$ cat src/rtl/wb_pkg.sv
// wb_pkg: shared write-back stage constants and the lane-address width helper.
package wb_pkg;
   localparam logic [1:0] WBSEL_ALU  = 2'd0;
   localparam logic [1:0] WBSEL_MEM  = 2'd1;
   localparam logic [1:0] WBSEL_LINK = 2'd2;
   localparam logic [1:0] MEMSZ_B    = 2'd0;
   localparam logic [1:0] MEMSZ_H    = 2'd1;
   localparam logic [1:0] MEMSZ_W    = 2'd2;
   localparam logic [1:0] MEMSZ_D    = 2'd3;
   function automatic int lane_aw(input int data_w);
      return $clog2(data_w / 8);
   endfunction
endpackage

$ cat src/rtl/wb_load_align.sv
// wb_load_align: extracts the addressed little-endian lane of a load and sign/zero-extends it.
//   rdata/memsize/memsigned/addr_lo in -> data (DATA_W, extended lane) and misalign out.
module wb_load_align import wb_pkg::*; #(
   parameter  int DATA_W  = 32,
   localparam int LANE_AW = lane_aw(DATA_W)
) (
   input  logic [DATA_W-1:0]  rdata,
   input  logic [1:0]         memsize,
   input  logic               memsigned,
   input  logic [LANE_AW-1:0] addr_lo,
   output logic [DATA_W-1:0]  data,
   output logic               misalign
);
   logic [DATA_W-1:0] sh_b, sh_h, sh_w, ext_b, ext_h, ext_w;
   always_comb begin
      sh_b  = rdata >> {addr_lo, 3'b000};
      sh_h  = rdata >> {addr_lo[LANE_AW-1:1], 4'b0000};
      // a 32-bit datapath has only one word lane, so the top address bit is ignored there
      sh_w  = (DATA_W == 64) ? rdata >> {addr_lo[LANE_AW-1], 5'b00000} : rdata;
      ext_b = memsigned ? DATA_W'($signed(sh_b[7:0]))  : DATA_W'(sh_b[7:0]);
      ext_h = memsigned ? DATA_W'($signed(sh_h[15:0])) : DATA_W'(sh_h[15:0]);
      ext_w = memsigned ? DATA_W'($signed(sh_w[31:0])) : DATA_W'(sh_w[31:0]);
      data  = (memsize == MEMSZ_B) ? ext_b :
              (memsize == MEMSZ_H) ? ext_h :
              (memsize == MEMSZ_W) ? ext_w : rdata;
      misalign = (memsize == MEMSZ_H) ? addr_lo[0] :
                 (memsize == MEMSZ_W) ? |addr_lo[1:0] :
                 (memsize == MEMSZ_D) ? ((DATA_W == 32) || (|addr_lo)) : 1'b0;
   end
endmodule

$ cat src/rtl/wb_stage_pipe.sv
// wb_stage_pipe: MEM/WB pipeline register with result select, load align, commit and retire counter.
//   in : clk, reset (async, active-high), stall, flush, in_valid, regwrite, wbsel, memsize,
//        memsigned, addr_lo, rdata, alurslt, linkaddr, wrreg
//   out: regwrite_out, wrreg_out, wrdata, wb_valid, wb_regdata, wb_regwrite, misalign_err, retire_cnt
module wb_stage_pipe import wb_pkg::*; #(
   parameter  int DATA_W    = 32,
   parameter  int REG_AW    = 5,
   parameter  int ZERO_SUPP = 1,
   parameter  int CNT_W     = 32,
   localparam int LANE_AW   = lane_aw(DATA_W)
) (
   input  logic               clk,
   input  logic               reset,
   input  logic               stall,
   input  logic               flush,
   input  logic               in_valid,
   input  logic               regwrite,
   input  logic [1:0]         wbsel,
   input  logic [1:0]         memsize,
   input  logic               memsigned,
   input  logic [LANE_AW-1:0] addr_lo,
   input  logic [DATA_W-1:0]  rdata,
   input  logic [DATA_W-1:0]  alurslt,
   input  logic [DATA_W-1:0]  linkaddr,
   input  logic [REG_AW-1:0]  wrreg,
   output logic               regwrite_out,
   output logic [REG_AW-1:0]  wrreg_out,
   output logic [DATA_W-1:0]  wrdata,
   output logic               wb_valid,
   output logic [DATA_W-1:0]  wb_regdata,
   output logic               wb_regwrite,
   output logic               misalign_err,
   output logic [CNT_W-1:0]   retire_cnt
);
   logic [DATA_W-1:0] ld_data, wrdata_d, wrdata_q;
   logic [REG_AW-1:0] wrreg_q;
   logic [CNT_W-1:0]  cnt_q;
   logic              ld_mis, mis_d, commit_d, valid_q, regwrite_q, mis_q;

   wb_load_align #(.DATA_W(DATA_W)) u_align (
      .rdata    (rdata),
      .memsize  (memsize),
      .memsigned(memsigned),
      .addr_lo  (addr_lo),
      .data     (ld_data),
      .misalign (ld_mis)
   );

   always_comb begin
      wrdata_d = (wbsel == WBSEL_MEM)  ? ld_data  :
                 (wbsel == WBSEL_LINK) ? linkaddr : alurslt;
      // misalignment only matters for a real load; other sources ignore memsize/addr_lo
      mis_d    = in_valid & (wbsel == WBSEL_MEM) & ld_mis;
      commit_d = in_valid & regwrite & ~mis_d & ~((ZERO_SUPP != 0) && (wrreg == '0));
   end

   always_ff @(posedge clk or posedge reset) begin
      if (reset) begin
         valid_q    <= 1'b0;
         regwrite_q <= 1'b0;
         wrreg_q    <= '0;
         wrdata_q   <= '0;
         mis_q      <= 1'b0;
         cnt_q      <= '0;
      end else if (flush) begin
         valid_q    <= 1'b0;
         regwrite_q <= 1'b0;
         mis_q      <= 1'b0;
      end else if (stall) begin
         mis_q      <= 1'b0;
      end else begin
         valid_q    <= in_valid;
         regwrite_q <= commit_d;
         wrreg_q    <= wrreg;
         wrdata_q   <= wrdata_d;
         mis_q      <= mis_d;
         cnt_q      <= cnt_q + CNT_W'(commit_d);
      end
   end

   assign wb_valid     = valid_q;
   assign regwrite_out = regwrite_q;
   assign wrreg_out    = wrreg_q;
   assign wrdata       = wrdata_q;
   assign misalign_err = mis_q;
   assign retire_cnt   = cnt_q;
   assign wb_regdata   = wrdata_q;
   assign wb_regwrite  = regwrite_q;
endmodule
$ cat config.mk
export PLATFORM = ihp-sg13g2
export DESIGN_NAME = wb_stage_pipe
export DESIGN_NICKNAME = d
export VERILOG_FILES = /design/src/rtl/wb_pkg.sv /design/src/rtl/wb_load_align.sv /design/src/rtl/wb_stage_pipe.sv
export SDC_FILE = /design/constraint.sdc
export NUM_CORES = 1
export LEC_CHECK = 0
export BUFFER_PORTS_ARGS = -buffer_cell sg13g2_buf_2
export CAP_MARGIN = 20
export CORE_MARGIN = 22
export CORE_UTILIZATION = 51
export CTS_BUF_LIST = sg13g2_buf_2
export DETAILED_ROUTE_END_ITERATION = 16
export GPL_TIMING_DRIVEN = 0
export PLACE_DENSITY = 0.88
export RECOVER_POWER = 50
export SYNTH_ARGS = -nofsm -noshare
export SYNTH_HDL_FRONTEND = slang
export SYNTH_SLANG_ARGS = --single-unit
export TNS_END_PERCENT = 30
$ cat constraint.sdc
create_clock -name clk -period 2.2 [get_ports clk]
set_input_delay 0.33 -clock clk [delete_from_list [all_inputs] [get_ports clk]]
set_output_delay 0.33 -clock clk [all_outputs]
set_load 0.05 [all_outputs]
$ cat ihp-sg13g2_excerpts/config.mk
# From ihp-sg13g2/config.mk (excerpt)
# The design's config.mk overrides what is set with ?=.
export DONT_USE_CELLS += \
sg13g2_lgcp_1 \
sg13g2_sighold \
sg13g2_slgcp_1 \
sg13g2_dfrbp_2
export MIN_ROUTING_LAYER    ?= Metal2
export MAX_ROUTING_LAYER    ?= Metal5
$ cat ihp-sg13g2_excerpts/tech.lef
# From ihp-sg13g2/lef/sg13g2_tech.lef (excerpt)
LAYER Metal2
  TYPE ROUTING ;
  DIRECTION VERTICAL ;
  PITCH 0.48 ;
  WIDTH 0.20 ;
END Metal2
LAYER Metal3
  TYPE ROUTING ;
  DIRECTION HORIZONTAL ;
  PITCH 0.42 ;
  WIDTH 0.20 ;
END Metal3
LAYER Metal4
  TYPE ROUTING ;
  DIRECTION VERTICAL ;
  PITCH 0.48 ;
  WIDTH 0.20 ;
END Metal4
LAYER Metal5
  TYPE ROUTING ;
  DIRECTION HORIZONTAL ;
  PITCH 0.42 ;
  WIDTH 0.20 ;
END Metal5
# From ihp-sg13g2/lef/sg13g2_stdcell.lef (excerpt)
SITE CoreSite
  CLASS CORE ;
  SIZE 0.48 BY 3.78 ;
END CoreSite
$ cat ihp-sg13g2_excerpts/setRC.tcl
# From ihp-sg13g2/setRC.tcl (excerpt)
# kohm/um and pF/um, for estimates until the routed wires are extracted.
set_layer_rc -layer Metal2 -resistance 2.53519E-03 -capacitance 1.69121E-04
set_layer_rc -layer Metal3 -resistance 1.54329E-03 -capacitance 1.82832E-04
set_layer_rc -layer Metal4 -resistance 6.31424E-04 -capacitance 1.66454E-04
set_layer_rc -layer Metal5 -resistance 6.84051E-04 -capacitance 8.57431E-05
set_wire_rc -signal -resistance 2.07259E-03 -capacitance 1.73072E-04
set_wire_rc -clock -resistance 2.48603E-03 -capacitance 1.44812E-04
$ cat ihp-sg13g2_excerpts/cells.lib
/* An excerpt, not the whole library; the values are those that the flow read. It holds, for a
   selection of cell families, the type with the most instances after synthesis (run 1). It also
   covers part of the worst setup path after layout (run 1). Delay tables are given for some arcs of
   that path, cut to the rows and columns near its slews and loads. Where several tables fit an
   arc's edges, the slowest sets its delay; tables that set no delay on this path are left out. The
   other tables are samples, cut to their first index points. Other cells, attributes and tables are
   omitted. */
/* ihp-sg13g2/lib/sg13g2_stdcell_typ_1p20V_25C.lib */
library (sg13g2_stdcell_typ_1p20V_25C) {
  delay_model : table_lookup;
  capacitive_load_unit (1,pf);
  leakage_power_unit : "1pW";
  time_unit : "1ns";
  voltage_unit : "1V";
  nom_temperature : 25;
  nom_voltage : 1.2;
  operating_conditions (sg13g2_stdcell_typ_1p20V_25C) {
    process : 1;
    temperature : 25;
    voltage : 1.2;
  }
  power_lut_template (POWER_7x7ds1) {
    variable_1 : input_transition_time;
    variable_2 : total_output_net_capacitance;
  }
  lu_table_template (TIMING_DELAY_7x7ds1) {
    variable_1 : input_net_transition;
    variable_2 : total_output_net_capacitance;
  }
  power_lut_template (passive_POWER_7x1ds1) {
    variable_1 : input_transition_time;
  }
  cell (sg13g2_a221oi_1) {
    area : 14.5152;
    pin (Y) {
      direction : "output";
      function : "!((A1*A2)+(B1*B2)+C1)";
      timing () {
        related_pin : "A1";
        timing_sense : negative_unate;
        timing_type : combinational;
        when : "(A2 * B1 * !B2 * !C1)";
        cell_rise (TIMING_DELAY_7x7ds1) {
          index_1 ("0.0186, 0.0966, 0.174");
          index_2 ("0.001, 0.0234");
          values ( \
            "0.10679, 0.30735", \
            "0.135137, 0.3378", \
            "0.154811, 0.360753" \
          );
        }
      }
    }
    pin (A1) {
      direction : "input";
      capacitance : 0.00296655;
    }
    pin (A2) {
      direction : "input";
      capacitance : 0.00300247;
    }
    pin (B1) {
      direction : "input";
      capacitance : 0.00292453;
    }
    pin (B2) {
      direction : "input";
      capacitance : 0.00302059;
    }
    pin (C1) {
      direction : "input";
      capacitance : 0.0028559;
    }
  }
  cell (sg13g2_and3_1) {
    area : 12.7008;
    pin (X) {
      direction : "output";
      function : "(A*B*C)";
      timing () {
        related_pin : "A";
        timing_sense : positive_unate;
        timing_type : combinational;
        cell_rise (TIMING_DELAY_7x7ds1) {
          index_1 ("0.0186, 0.0966, 0.174");
          index_2 ("0.001, 0.0234");
          values ( \
            "0.0899004, 0.165508", \
            "0.1217, 0.197818", \
            "0.144849, 0.222502" \
          );
        }
      }
    }
    pin (A) {
      direction : "input";
      capacitance : 0.00253572;
    }
    pin (B) {
      direction : "input";
      capacitance : 0.00251441;
    }
    pin (C) {
      direction : "input";
      capacitance : 0.00252248;
    }
  }
  cell (sg13g2_buf_1) {
    area : 7.2576;
    cell_leakage_power : 110.317;
    pin (X) {
      direction : "output";
      function : "A";
      timing () {
        related_pin : "A";
        timing_sense : positive_unate;
        timing_type : combinational;
        cell_rise (TIMING_DELAY_7x7ds1) {
          index_1 ("0.0186, 0.0966, 0.174");
          index_2 ("0.001, 0.0234, 0.039, 0.0648");
          values ( \
            "0.0497009, 0.115315, 0.158891, 0.230819", \
            "0.0829743, 0.149228, 0.192875, 0.26469", \
            "0.103788, 0.170779, 0.214343, 0.286279" \
          );
        }
        cell_fall (TIMING_DELAY_7x7ds1) {
          index_1 ("0.0186, 0.0966");
          index_2 ("0.001, 0.0234, 0.039, 0.0648, 0.108");
          values ( \
            "0.0526983, 0.107891, 0.142774, 0.200168, 0.296146", \
            "0.0854813, 0.142136, 0.177085, 0.234525, 0.330515" \
          );
        }
      }
      internal_power () {
        related_pin : "A";
        rise_power (POWER_7x7ds1) {
          index_1 ("0.0186, 0.0966, 0.174");
          index_2 ("0.001, 0.0234");
          values ( \
            "0.00571442, 0.00612442", \
            "0.00544305, 0.00577911", \
            "0.00548104, 0.00572757" \
          );
        }
      }
    }
    pin (A) {
      direction : "input";
      capacitance : 0.00226339;
    }
  }
  cell (sg13g2_dfrbpq_1) {
    area : 48.9888;
    cell_leakage_power : 510.516;
    pin (Q) {
      direction : "output";
      function : "IQ";
    }
    pin (CLK) {
      direction : "input";
      capacitance : 0.00276968;
      internal_power () {
        rise_power (passive_POWER_7x1ds1) {
          index_1 ("0.0186, 0.0966");
          values ( \
            "0.0110468, 0.0106605" \
          );
        }
      }
    }
    pin (D) {
      direction : "input";
      capacitance : 0.00141962;
    }
    pin (RESET_B) {
      direction : "input";
      capacitance : 0.00508666;
    }
    ff (IQ,IQN) {
      clear : "RESET_B'";
      clocked_on : "CLK";
      next_state : "D";
    }
  }
  cell (sg13g2_nand4_1) {
    area : 10.8864;
    pin (Y) {
      direction : "output";
      function : "!(A*B*C*D)";
      timing () {
        related_pin : "D";
        timing_sense : negative_unate;
        timing_type : combinational;
        cell_fall (TIMING_DELAY_7x7ds1) {
          index_1 ("0.0966, 0.174, 0.3294");
          index_2 ("0.001, 0.0234");
          values ( \
            "0.108794, 0.289985", \
            "0.1265, 0.313436", \
            "0.15249, 0.354015" \
          );
        }
      }
    }
    pin (A) {
      direction : "input";
      capacitance : 0.00287103;
    }
    pin (B) {
      direction : "input";
      capacitance : 0.00301034;
    }
    pin (C) {
      direction : "input";
      capacitance : 0.00302907;
    }
    pin (D) {
      direction : "input";
      capacitance : 0.00299934;
    }
  }
  cell (sg13g2_nor2_1) {
    area : 7.2576;
    cell_leakage_power : 82.9235;
    pin (Y) {
      direction : "output";
      function : "!(A+B)";
    }
    pin (A) {
      direction : "input";
      capacitance : 0.00304068;
    }
    pin (B) {
      direction : "input";
      capacitance : 0.00291906;
    }
  }
  cell (sg13g2_xnor2_1) {
    area : 14.5152;
    pin (Y) {
      direction : "output";
      function : "!(A^B)";
      timing () {
        related_pin : "B";
        timing_sense : positive_unate;
        timing_type : combinational;
        when : "A";
        cell_fall (TIMING_DELAY_7x7ds1) {
          index_1 ("0.0186, 0.0966, 0.174");
          index_2 ("0.001, 0.0234");
          values ( \
            "0.0719399, 0.16319", \
            "0.103958, 0.197621", \
            "0.124748, 0.219568" \
          );
        }
      }
    }
    pin (A) {
      direction : "input";
      capacitance : 0.00562179;
    }
    pin (B) {
      direction : "input";
      capacitance : 0.00508831;
    }
  }
}
* After elaboration in Yosys (flattened, before gate mapping)
Cells that the tools add are included. Widths: inputs -> output; s select.
Word-level totals: flip-flop bits (word level) 72, logic and storage cells 43, input port bits 114
Operators by class: $add $sub $neg 1, reductions and logical operators 4, bitwise gates (word level) 9, multiplexer cells 15, equality and inequality tests 6, shifts and indexed selects 2
Operator list (count):
- $mux 32 | 6
- $add 32x1->32 | 1
- $shr 32x5->16 | 1
- $shr 32x5->8 | 1
- $mux 1 | 9
- $eq 2x2->1 const B | 3
- $and 1x1->1 | 5
- $logic_not 5->1 | 1
- $eq 2x1->1 const B | 2
- $not 1->1 | 4
- $logic_not 2->1 | 1
- $ne 2x1->1 const B | 1
- $reduce_and 2->1 | 1
- $reduce_or 2->1 | 1

* Longest topological paths before layout
Gate-level depths: netlist (run 1).
depth after elaboration 10, mapped depth 9, mapped depth without buffers 6

* Hierarchy
A second synthesis (run 1) with hierarchy kept.
Second synthesis, totals: cells, all modules 576, area, all modules 8819.4 um^2
Modules (own cells, without submodules):
- wb_stage_pipe | times used 1, cells an instance 462, area an instance 7431.8 um^2, seq. area each 3527.2 um^2
- wb_load_align | times used 1, cells an instance 114, area an instance 1387.6 um^2, seq. area each 0.0 um^2

* Least setup slack after synthesis (run 1)
OpenSTA, ideal clock, no wires.
path type register -> register, start register cnt_q[7] (netlist: retire_cnt[7]), end register cnt_q[24] (netlist: retire_cnt[24]), path slack 0.709 ns, path buffers 2, arrival 1.361 ns, cell stages (with the launch flop) 9, required time 2.070 ns, cells stage by stage dfrbpq_1 -> and4_1 -> and2_1 -> buf_2 -> and3_2 -> and4_1 -> buf_8 -> nand4_1 -> xnor2_1
On the way: longest elaborated chain between the ends 1
Ends and longest elaborated chain:
- start: declaration | line wb_stage_pipe.sv:37 | logic [CNT_W-1:0] cnt_q;
- start signal: assignment | line wb_stage_pipe.sv:77 | cnt_q <= cnt_q + CNT_W'(commit_d);
- $add 32x1->32 | line wb_stage_pipe.sv:77
No other way between the ends. A chain may end at the register's enable or synchronous reset.

* Worst setup path after layout (run 1)
start input addr_lo[0], end register cnt_q[19] (netlist: retire_cnt[19])
On the way: longest elaborated chain between the ends 8
Ends and longest elaborated chain:
- start: declaration | line wb_stage_pipe.sv:21 | input logic [LANE_AW-1:0] addr_lo,
- $reduce_or 2->1 | line wb_load_align.sv:27 | (memsize == MEMSZ_W) ? |addr_lo[1:0] :
- $mux 1 | line wb_load_align.sv:27
- $mux 1 (*) | line wb_load_align.sv:26 | misalign = (memsize == MEMSZ_H) ? addr_lo[0] :
- $and 1x1->1 (*) | line wb_stage_pipe.sv:53 | mis_d = in_valid & (wbsel == WBSEL_MEM) & ld_mis;
- $not 1->1 (*) | line wb_stage_pipe.sv:54 | commit_d = in_valid & regwrite & ~mis_d & ~((ZERO_SUPP != 0) && (wrreg == '0));
- $and 1x1->1 (*) (2 in a row) | line wb_stage_pipe.sv:54
- $add 32x1->32 (*) | line wb_stage_pipe.sv:77
Mark *: on every way between the ends. The rest lies on a longest branch, timed or not.

* The excerpt's cells in the synthesized netlist (run 1)
Instances and area:
- dfrbpq_1 | count 72, area 3527.2 um^2
- buf_1 | count 53, area 384.7 um^2
- nor2_1 | count 49, area 355.6 um^2
- xnor2_1 | count 28, area 406.4 um^2
- a221oi_1 | count 25, area 362.9 um^2
- nand4_1 | count 6, area 65.3 um^2
- and3_1 | count 3, area 38.1 um^2
- other types (25) | count 237, area 3033.5 um^2
- all cells | count 473, area 8173.7 um^2

* Cell delays on the worst setup path of the routed design (run 1)
Loads are pin plus wire capacitance. Wire resistance can move a delay away from a plain table lookup.
Launch: path type input -> register, input arrival 0.3300 ns
Arcs:
- buf_1 | timing arc A -> X, transitions fall -> fall, input wire delay 0.0001 ns, slew at the input 0.0001 ns, load 0.0163 pF, cell delay 0.0823 ns
- buf_1 | timing arc A -> X, transitions fall -> fall, input wire delay 0.0002 ns, slew at the input 0.0584 ns, load 0.0735 pF, cell delay 0.2364 ns
- nand2b_1 | timing arc A_N -> Y, transitions fall -> fall, input wire delay 0.0002 ns, slew at the input 0.2303 ns, load 0.0110 pF, cell delay 0.1683 ns
- a221oi_1 | timing arc A1 -> Y, transitions fall -> rise, input wire delay 0.0002 ns, slew at the input 0.0797 ns, load 0.0026 pF, cell delay 0.1430 ns
- dlygate4sd2_1 | timing arc A -> X, transitions rise -> rise, input wire delay 0.0000 ns, slew at the input 0.1021 ns, load 0.0126 pF, cell delay 0.2403 ns
- buf_1 | timing arc A -> X, transitions rise -> rise, input wire delay 0.0001 ns, slew at the input 0.0616 ns, load 0.0326 pF, cell delay 0.1596 ns
- and3_1 | timing arc A -> X, transitions rise -> rise, input wire delay 0.0003 ns, slew at the input 0.1386 ns, load 0.0095 pF, cell delay 0.1633 ns
- buf_8 | timing arc A -> X, transitions rise -> rise, input wire delay 0.0000 ns, slew at the input 0.0571 ns, load 0.0138 pF, cell delay 0.0796 ns
- buf_1 | timing arc A -> X, transitions rise -> rise, input wire delay 0.0001 ns, slew at the input 0.0222 ns, load 0.0409 pF, cell delay 0.1656 ns
- nand4_1 | timing arc D -> Y, transitions rise -> fall, input wire delay 0.0002 ns, slew at the input 0.1716 ns, load 0.0072 pF, cell delay 0.1772 ns
- xnor2_1 | timing arc B -> Y, transitions fall -> fall, input wire delay 0.0001 ns, slew at the input 0.1222 ns, load 0.0045 pF, cell delay 0.1257 ns
At the end point: arrival 2.0730 ns, required time 2.4082 ns, path slack 0.3352 ns

==> reports/metrics.yaml, run 1 <==
floorplanning:
  fp.coreArea_um2: 15700
  fp.dieW_um: 171
  die-area_um2: 29100
  tap_cells: 0
  die-height_um: 171
  start_util_pct: 51.9
  io_pins: 219
  placementRows: 33
critical_path:
  path_max_fanout: 8
  worst_setup_path_start_kind: "primary input"
  crit-reg2reg-launch: "retire_cnt[6]"
  path_class: "primary input to flip-flop"
  timing.rr.end: "retire_cnt[19]"
  endpoint: "retire_cnt[19]"
  crit_path_end_kind: "flip-flop"
  crit_start: "addr_lo[0]"
  arrival_ns: 2.07
  cp.required_ns: 2.41
  r2r_cells: 9
  rrSetupSlack_ns: 0.63
placed_design:
  hpwlAfterDp_mm: 20.2
  dp_cells: 726
  dpl-instance-area_um2: 10400
  io_buffer_count: 212
  gp_congestion: 0.605
status:
  status: "complete, but fails checks"
  violations: "max-fanout violations"
drt:
  vias_per_cell: 6.05
  ant_nets: 0
  routed_wl_mm: 23.9
  avgRoutedWirePerCell_um: 31.8
  vias: 4545
  first_pass_iters: 5
  drc: 0
  drt_iter0_markers: 275
cts:
  clock_latency_ns: 0.32
  clkSinkCount: 72
  cts_hold_buf: 0
  cts_setup_buffers: 0
  h-tree-depth: 4
  cts_max_path_buffers: 2
  cts_resized: 0
  cts_buffers: 17
  root_buffer: "buf_2"
  cts.clk_slew.worst_paths_ns: 0.06
  cts_tree: "built"
yosys:
  synth_seq_area_share_pct: 43.2
  synth_flop_cell: "dfrbpq_1"
  yosysTopAreaCellShare_pct: 43.2
  synthTopCellsByArea: "dfrbpq_1 (43%), mux2_1 (10%), xnor2_1 (5.0%)"
  yosys_warnings: 1
  syn_area_um2: 8170
  ys_ff_latch: 72
  syn_nets: 587
  yosysTopAreaCell: "dfrbpq_1"
  yosysUniqueCellTypes: 32
  avgSynthCellArea_um2: 17.3
  postSynthCellCount: 473
pwr:
  clkPwrFrac_pct: 13.9
  p_int_mw: 2.40
  p_leak_nw: 401
  ir_drop_mv: 4.35
  combPwrFrac_pct: 28.8
  power_density_nw_per_um2: 330
  p_seq_share_pct: 57.4
  net-switching-power_mw: 1.05
  power_mw: 3.45
  swShare_pct: 30.4
finish:
  layout_commonest_cell: "buf_2"
  diodes: 0
  fin_nets: 859
  layout_common_cells: "buf_2 (181), buf_1 (149), dfrbpq_1 (72)"
  drive_above_1_share_pct: 25.3
  area_growth_pct: 27.8
  design_area_um2: 10400
  instances_no_fill: 751
timing:
  setup_viol: 0
  fin_crit_sh_pct: 84.8
  grt_setup_unrepaired: "no"
  tightest_slew_ns: 0.392
  fin_worst_skew_ns: 0.00763
  fmax_mhz: 536
  hold_viol_final: 0
  drv_fanout: 1
  slew_viol_final: 0
  relSlewSlack_pct: 84.4
  min_period_ns: 1.86
min_path:
  hold_path_class: "primary input to flip-flop"
global_routing:
  grt_first_pass_wirelength_mm: 34.6
  grt_start_max_net_pins: 17
  track_usage_pct: 10.9
  grt-ovfl-total: 0
  antenna_found_initial: 0
  grt_pass1_vias: 4574
flow_run:
  max_cap_viol_count: 0
[critical path: stages]
cell and delay (ns):
buf_1 0.08, buf_1 0.24, nand2b_1 0.17, a221oi_1 0.14, dlygate4sd2_1 0.24, buf_1 0.16, and3_1 0.16, buf_8 0.08
buf_1 0.17, nand4_1 0.18, xnor2_1 0.13
[power by group through the flow]
stage / Sequential [mW] / Clock [mW] / Combinational (mW)
after floorplan: 2.23 / 0 / 0.440
after global placement: 2.01 / 0 / 0.981
after detailed placement: 2.01 / 0 / 1.02
after CTS: 1.98 / 0.489 / 1.02
after global routing: 1.99 / 0.544 / 1.04
final: 1.98 / 0.478 / 0.993
[layout make-up]
| cell class | count | area, um^2 |
|---|---|---|
| buffer | 67 | 622 |
| clock inverter | 8 | 43.5 |
| timing repair buffer | 253 | 2120 |
| multi-input combinational | 331 | 3960 |
| sequential | 72 | 3530 |
| clock buffer | 17 | 154 |
| fill | 783 | 5300 |
| inverter | 3 | 16.3 |
[registers in the layout (all words and copies together) (netlist names)]
signal / cells
regwrite_out: 1
wrreg_out: 5
wb_regdata: 32
wb_valid: 1
misalign_err: 1
retire_cnt: 32
[routing by layer]
layer | vias to the layer above | GRT usage, % | routed length [um]
Metal5 | - | 0 | 0
Metal4 | 0 | 1.13 | 1430
Metal3 | 168 | 15.7 | 9870
Metal2 | 2130 | 28.3 | 12600
Metal1 | 2247 | - | -
[cell usage after synthesis, drive strengths merged, types with 3 or more instances]
cell type  instances
a21o              12
a21oi              3
a221oi            25
a22oi              5
and2              10
and3               4
and4               6
buf               67
dfrbpq            72
inv                3
mux2              47
mux4               8
nand2             35
nand2b            15
nand3             10
nand4              6
nor2              51
nor2b              7
nor4               9
o21ai             26
or2               17
xnor2             28
xor2               4
[cells by family after synthesis]
group / synth area share [%]
muxes: 14.2
buffers and inverters: 8.37
AOI/OAI and AO/OA: 10.2
DFF: 43.2
xor gates and xnor gates: 5.68
and+or+nand+nor: 18.4
[worst min path at each step]
stage	startpoint	endpoint	slack (ns)	cells past startpoint
global route	flush	wb_valid	0.09	2
detailed placement	wrreg_out[0]	wrreg_out[0]	0.28	2
floorplan	flush	wb_valid	0.38	1
finish	flush	wb_valid	0.15	2
global placement	retire_cnt[31]	retire_cnt[31]	0.27	1
CTS	flush	wb_valid	0.13	2
[metrics by stage]
stage | TNS (ns) | setup WS, ns | utilization, % | hold slack (ns)
after detailed placement | 0 | 0.129 | 66.0 | 0.277
after global placement | -5.57 | -0.102 | 64.1 | 0.269
after CTS | 0 | 0.484 | 67.3 | 0.133
final | 0 | 0.335 | 66.3 | 0.150
after floorplan | 0 | 0.408 | - | 0.383
after global routing | 0 | 0.267 | 66.3 | 0.0923
(Power assumes the default switching activity.)
==> run 2: changes to the inputs <==
- CORE_UTILIZATION: 51 -> 46
- PLACE_DENSITY: 0.88 -> 0.84
- clock period: 2.2 -> 1.7 ns (I/O delays scaled with it)
==> reports/metrics.yaml, run 2 (same netlist as run 1, synthesis figures left out) <==
floorplanning:
  fp.coreArea_um2: 17600  # +12%
  fp.dieW_um: 177  # +3.9%
  start_util_pct: 46.5  # -5.4 points
  die-height_um: 177  # +3.9%
  placementRows: 35  # +6.1%
  die-area_um2: 31400  # +8.0%
  io_pins: 219  # unchanged
  tap_cells: 0  # unchanged
critical_path:
  path_max_fanout: 8  # unchanged
  worst_path_largest_cell_delay_ns: 0.21  # -0.03 ns
  crit_buf_inv: 6  # unchanged
  crit_path_top_delay_cell: "buf_1"
  path_class: "primary input to flip-flop"
  crit_path_end_kind: "flip-flop"
  crit_family: "buffers and inverters"
  worst_setup_path_start_kind: "primary input"
  arrival_ns: 1.82  # -0.25 ns
  cp.required_ns: 1.91  # -0.50 ns
  r2r_cells: 9  # unchanged
  cp.depth: 11  # unchanged
  path_cells: "buf_4, buf_1, nand2b_2, a221oi_1, buf_4, buf_2, and3_1, buf_8, buf_1, nand4_1, xnor2_1"
cts:
  cts.clk_slew.worst_paths_ns: 0.07  # about the same
  clock_latency_ns: 0.33  # about the same
  cts_buffers: 17  # unchanged
  cts_tree: "built"
  h-tree-depth: 4  # unchanged
  root_buffer: "buf_2"
  clkSinkCount: 72  # unchanged
  cts_max_path_buffers: 2  # unchanged
drt:
  ant_nets: 0  # unchanged
  drc: 0  # unchanged
  vias: 4486  # -1.3%
  drt_iter0_markers: 284  # +3.3%
  vias_per_cell: 5.97  # -1.3%
  routed_wl_mm: 24.0  # +0.62%
  first_pass_iters: 4  # -1
  avgRoutedWirePerCell_um: 32.0  # +0.62%
timing:
  setup_viol: 0  # unchanged
  hold_viol_final: 0  # unchanged
  min_period_ns: 1.60
  final.setup.tns_ns: 0  # unchanged
  holdWs_ns: 0.0833  # -0.0671 ns
  fmax_mhz: 623
  slew_viol_final: 0  # unchanged
  fin_worst_skew_ns: 0.0225  # +0.0148 ns
  relSlewSlack_pct: 84.6  # +0.21 points
  fin_crit_sh_pct: 94.4
  drv_fanout: 1  # unchanged
  tightest_slew_ns: 0.386  # -0.00529 ns
  grt_setup_unrepaired: "no"
status:
  violations: "max-fanout violations"
  status: "complete, but fails checks"
pwr:
  ir_drop_mv: 4.82  # +11%
  power_density_nw_per_um2: 427  # +29%
  p_leak_nw: 502  # +25%
  power_mw: 4.47  # +30%
placed_design:
  gp_congestion: 0.598  # -1.1%
  dpl-instance-area_um2: 10400  # about the same
  io_buffer_count: 212  # unchanged
  hpwlAfterDp_mm: 20.5  # +1.5%
global_routing:
  antenna_found_initial: 0  # unchanged
  track_usage_pct: 10.2  # -0.67 points
  grt-ovfl-total: 0  # unchanged
  grt_pass1_vias: 4641  # +1.5%
  grt_start_max_net_pins: 17  # unchanged
  grt_first_pass_wirelength_mm: 35.3  # +1.9%
min_path:
  hold_depth: 2  # unchanged
  hold_path_class: "primary input to flip-flop"
finish:
  diodes: 0  # unchanged
  layout_commonest_cell: "buf_2"
  drive_above_1_share_pct: 27.8  # +2.5 points
  area_growth_pct: 28.3
  layout_common_cells: "buf_2 (198), buf_1 (131), dfrbpq_1 (72)"
  fin_nets: 859  # unchanged
  design_area_um2: 10500  # +0.38%
flow_run:
  max_cap_viol_count: 0  # unchanged
==> run 2: routing by layer <==
layer	part of all wire [%]	track usage, %	up-vias	wire (um)
Metal3	45	15.9	129	10700
Metal4	4.0	0.248	0	958
Metal5	0	0	-	0
Metal1	-	-	2254	-
Metal2	51	25.9	2103	12300
==> run 2: report_power, final <==
group | switching [mW] | total [mW] | internal [mW]
Combinational | 0.846 | 1.29 | 0.439
Clock | 0.415 | 0.625 | 0.209
Sequential | 0.0927 | 2.56 | 2.47
Total | 1.35 | 4.47 | 3.12
==> run 2: stage by stage <==
step	utilization (%)	setup WS, ns	std cells
finish	59.6	0.0953	751
global route	59.6	0.0191	751
CTS	60.2	0.0437	751
detailed placement	59.1	-0.315	726
global placement	57.4	0.238	685
floorplan	-	0.209	473
==> run 2: repair_timing <==
item / in CTS / in global routing
hold buffers: 0 / 0
setup endpoints to repair: 0 / 1
resized for setup: 0 / 1
setup buffers: 0 / 0
hold endpoints to repair: 0 / 0
==> run 2: area by class of cell <==
cell class,count,area (um^2)
plain buffers,67,626
fillers,992,7110
inverters,3,16.3
flip-flops and latches,72,3530
clock buffers,17,154
clock inverters,8,43.5
multi-input cells,331,3960
repair buffers,253,2160
==> run 2: worst reg2reg max path: cells and delay by family, from the launching register on <==
| family | cells | stage delay, ns |
|---|---|---|
| and+or+nand+nor | 5 | 0.72 |
| DFF | 1 | 0.25 |
| buffers and inverters | 3 | 0.34 |
| xor gates and xnor gates | 1 | 0.12 |
==> run 2: path summary, 6_finish.rpt <==
kind	slack, ns	end	start
max in group asynchronous	0.88	retire_cnt[21]	reset
hold reg to reg	0.29	retire_cnt[31]	retire_cnt[31]
setup reg to reg	0.16	retire_cnt[19]	retire_cnt[6]
setup / recovery	0.1	retire_cnt[19]	addr_lo[0]
min in group asynchronous	0.43	wb_regdata[14]	reset
hold / removal	0.08	wb_valid	flush
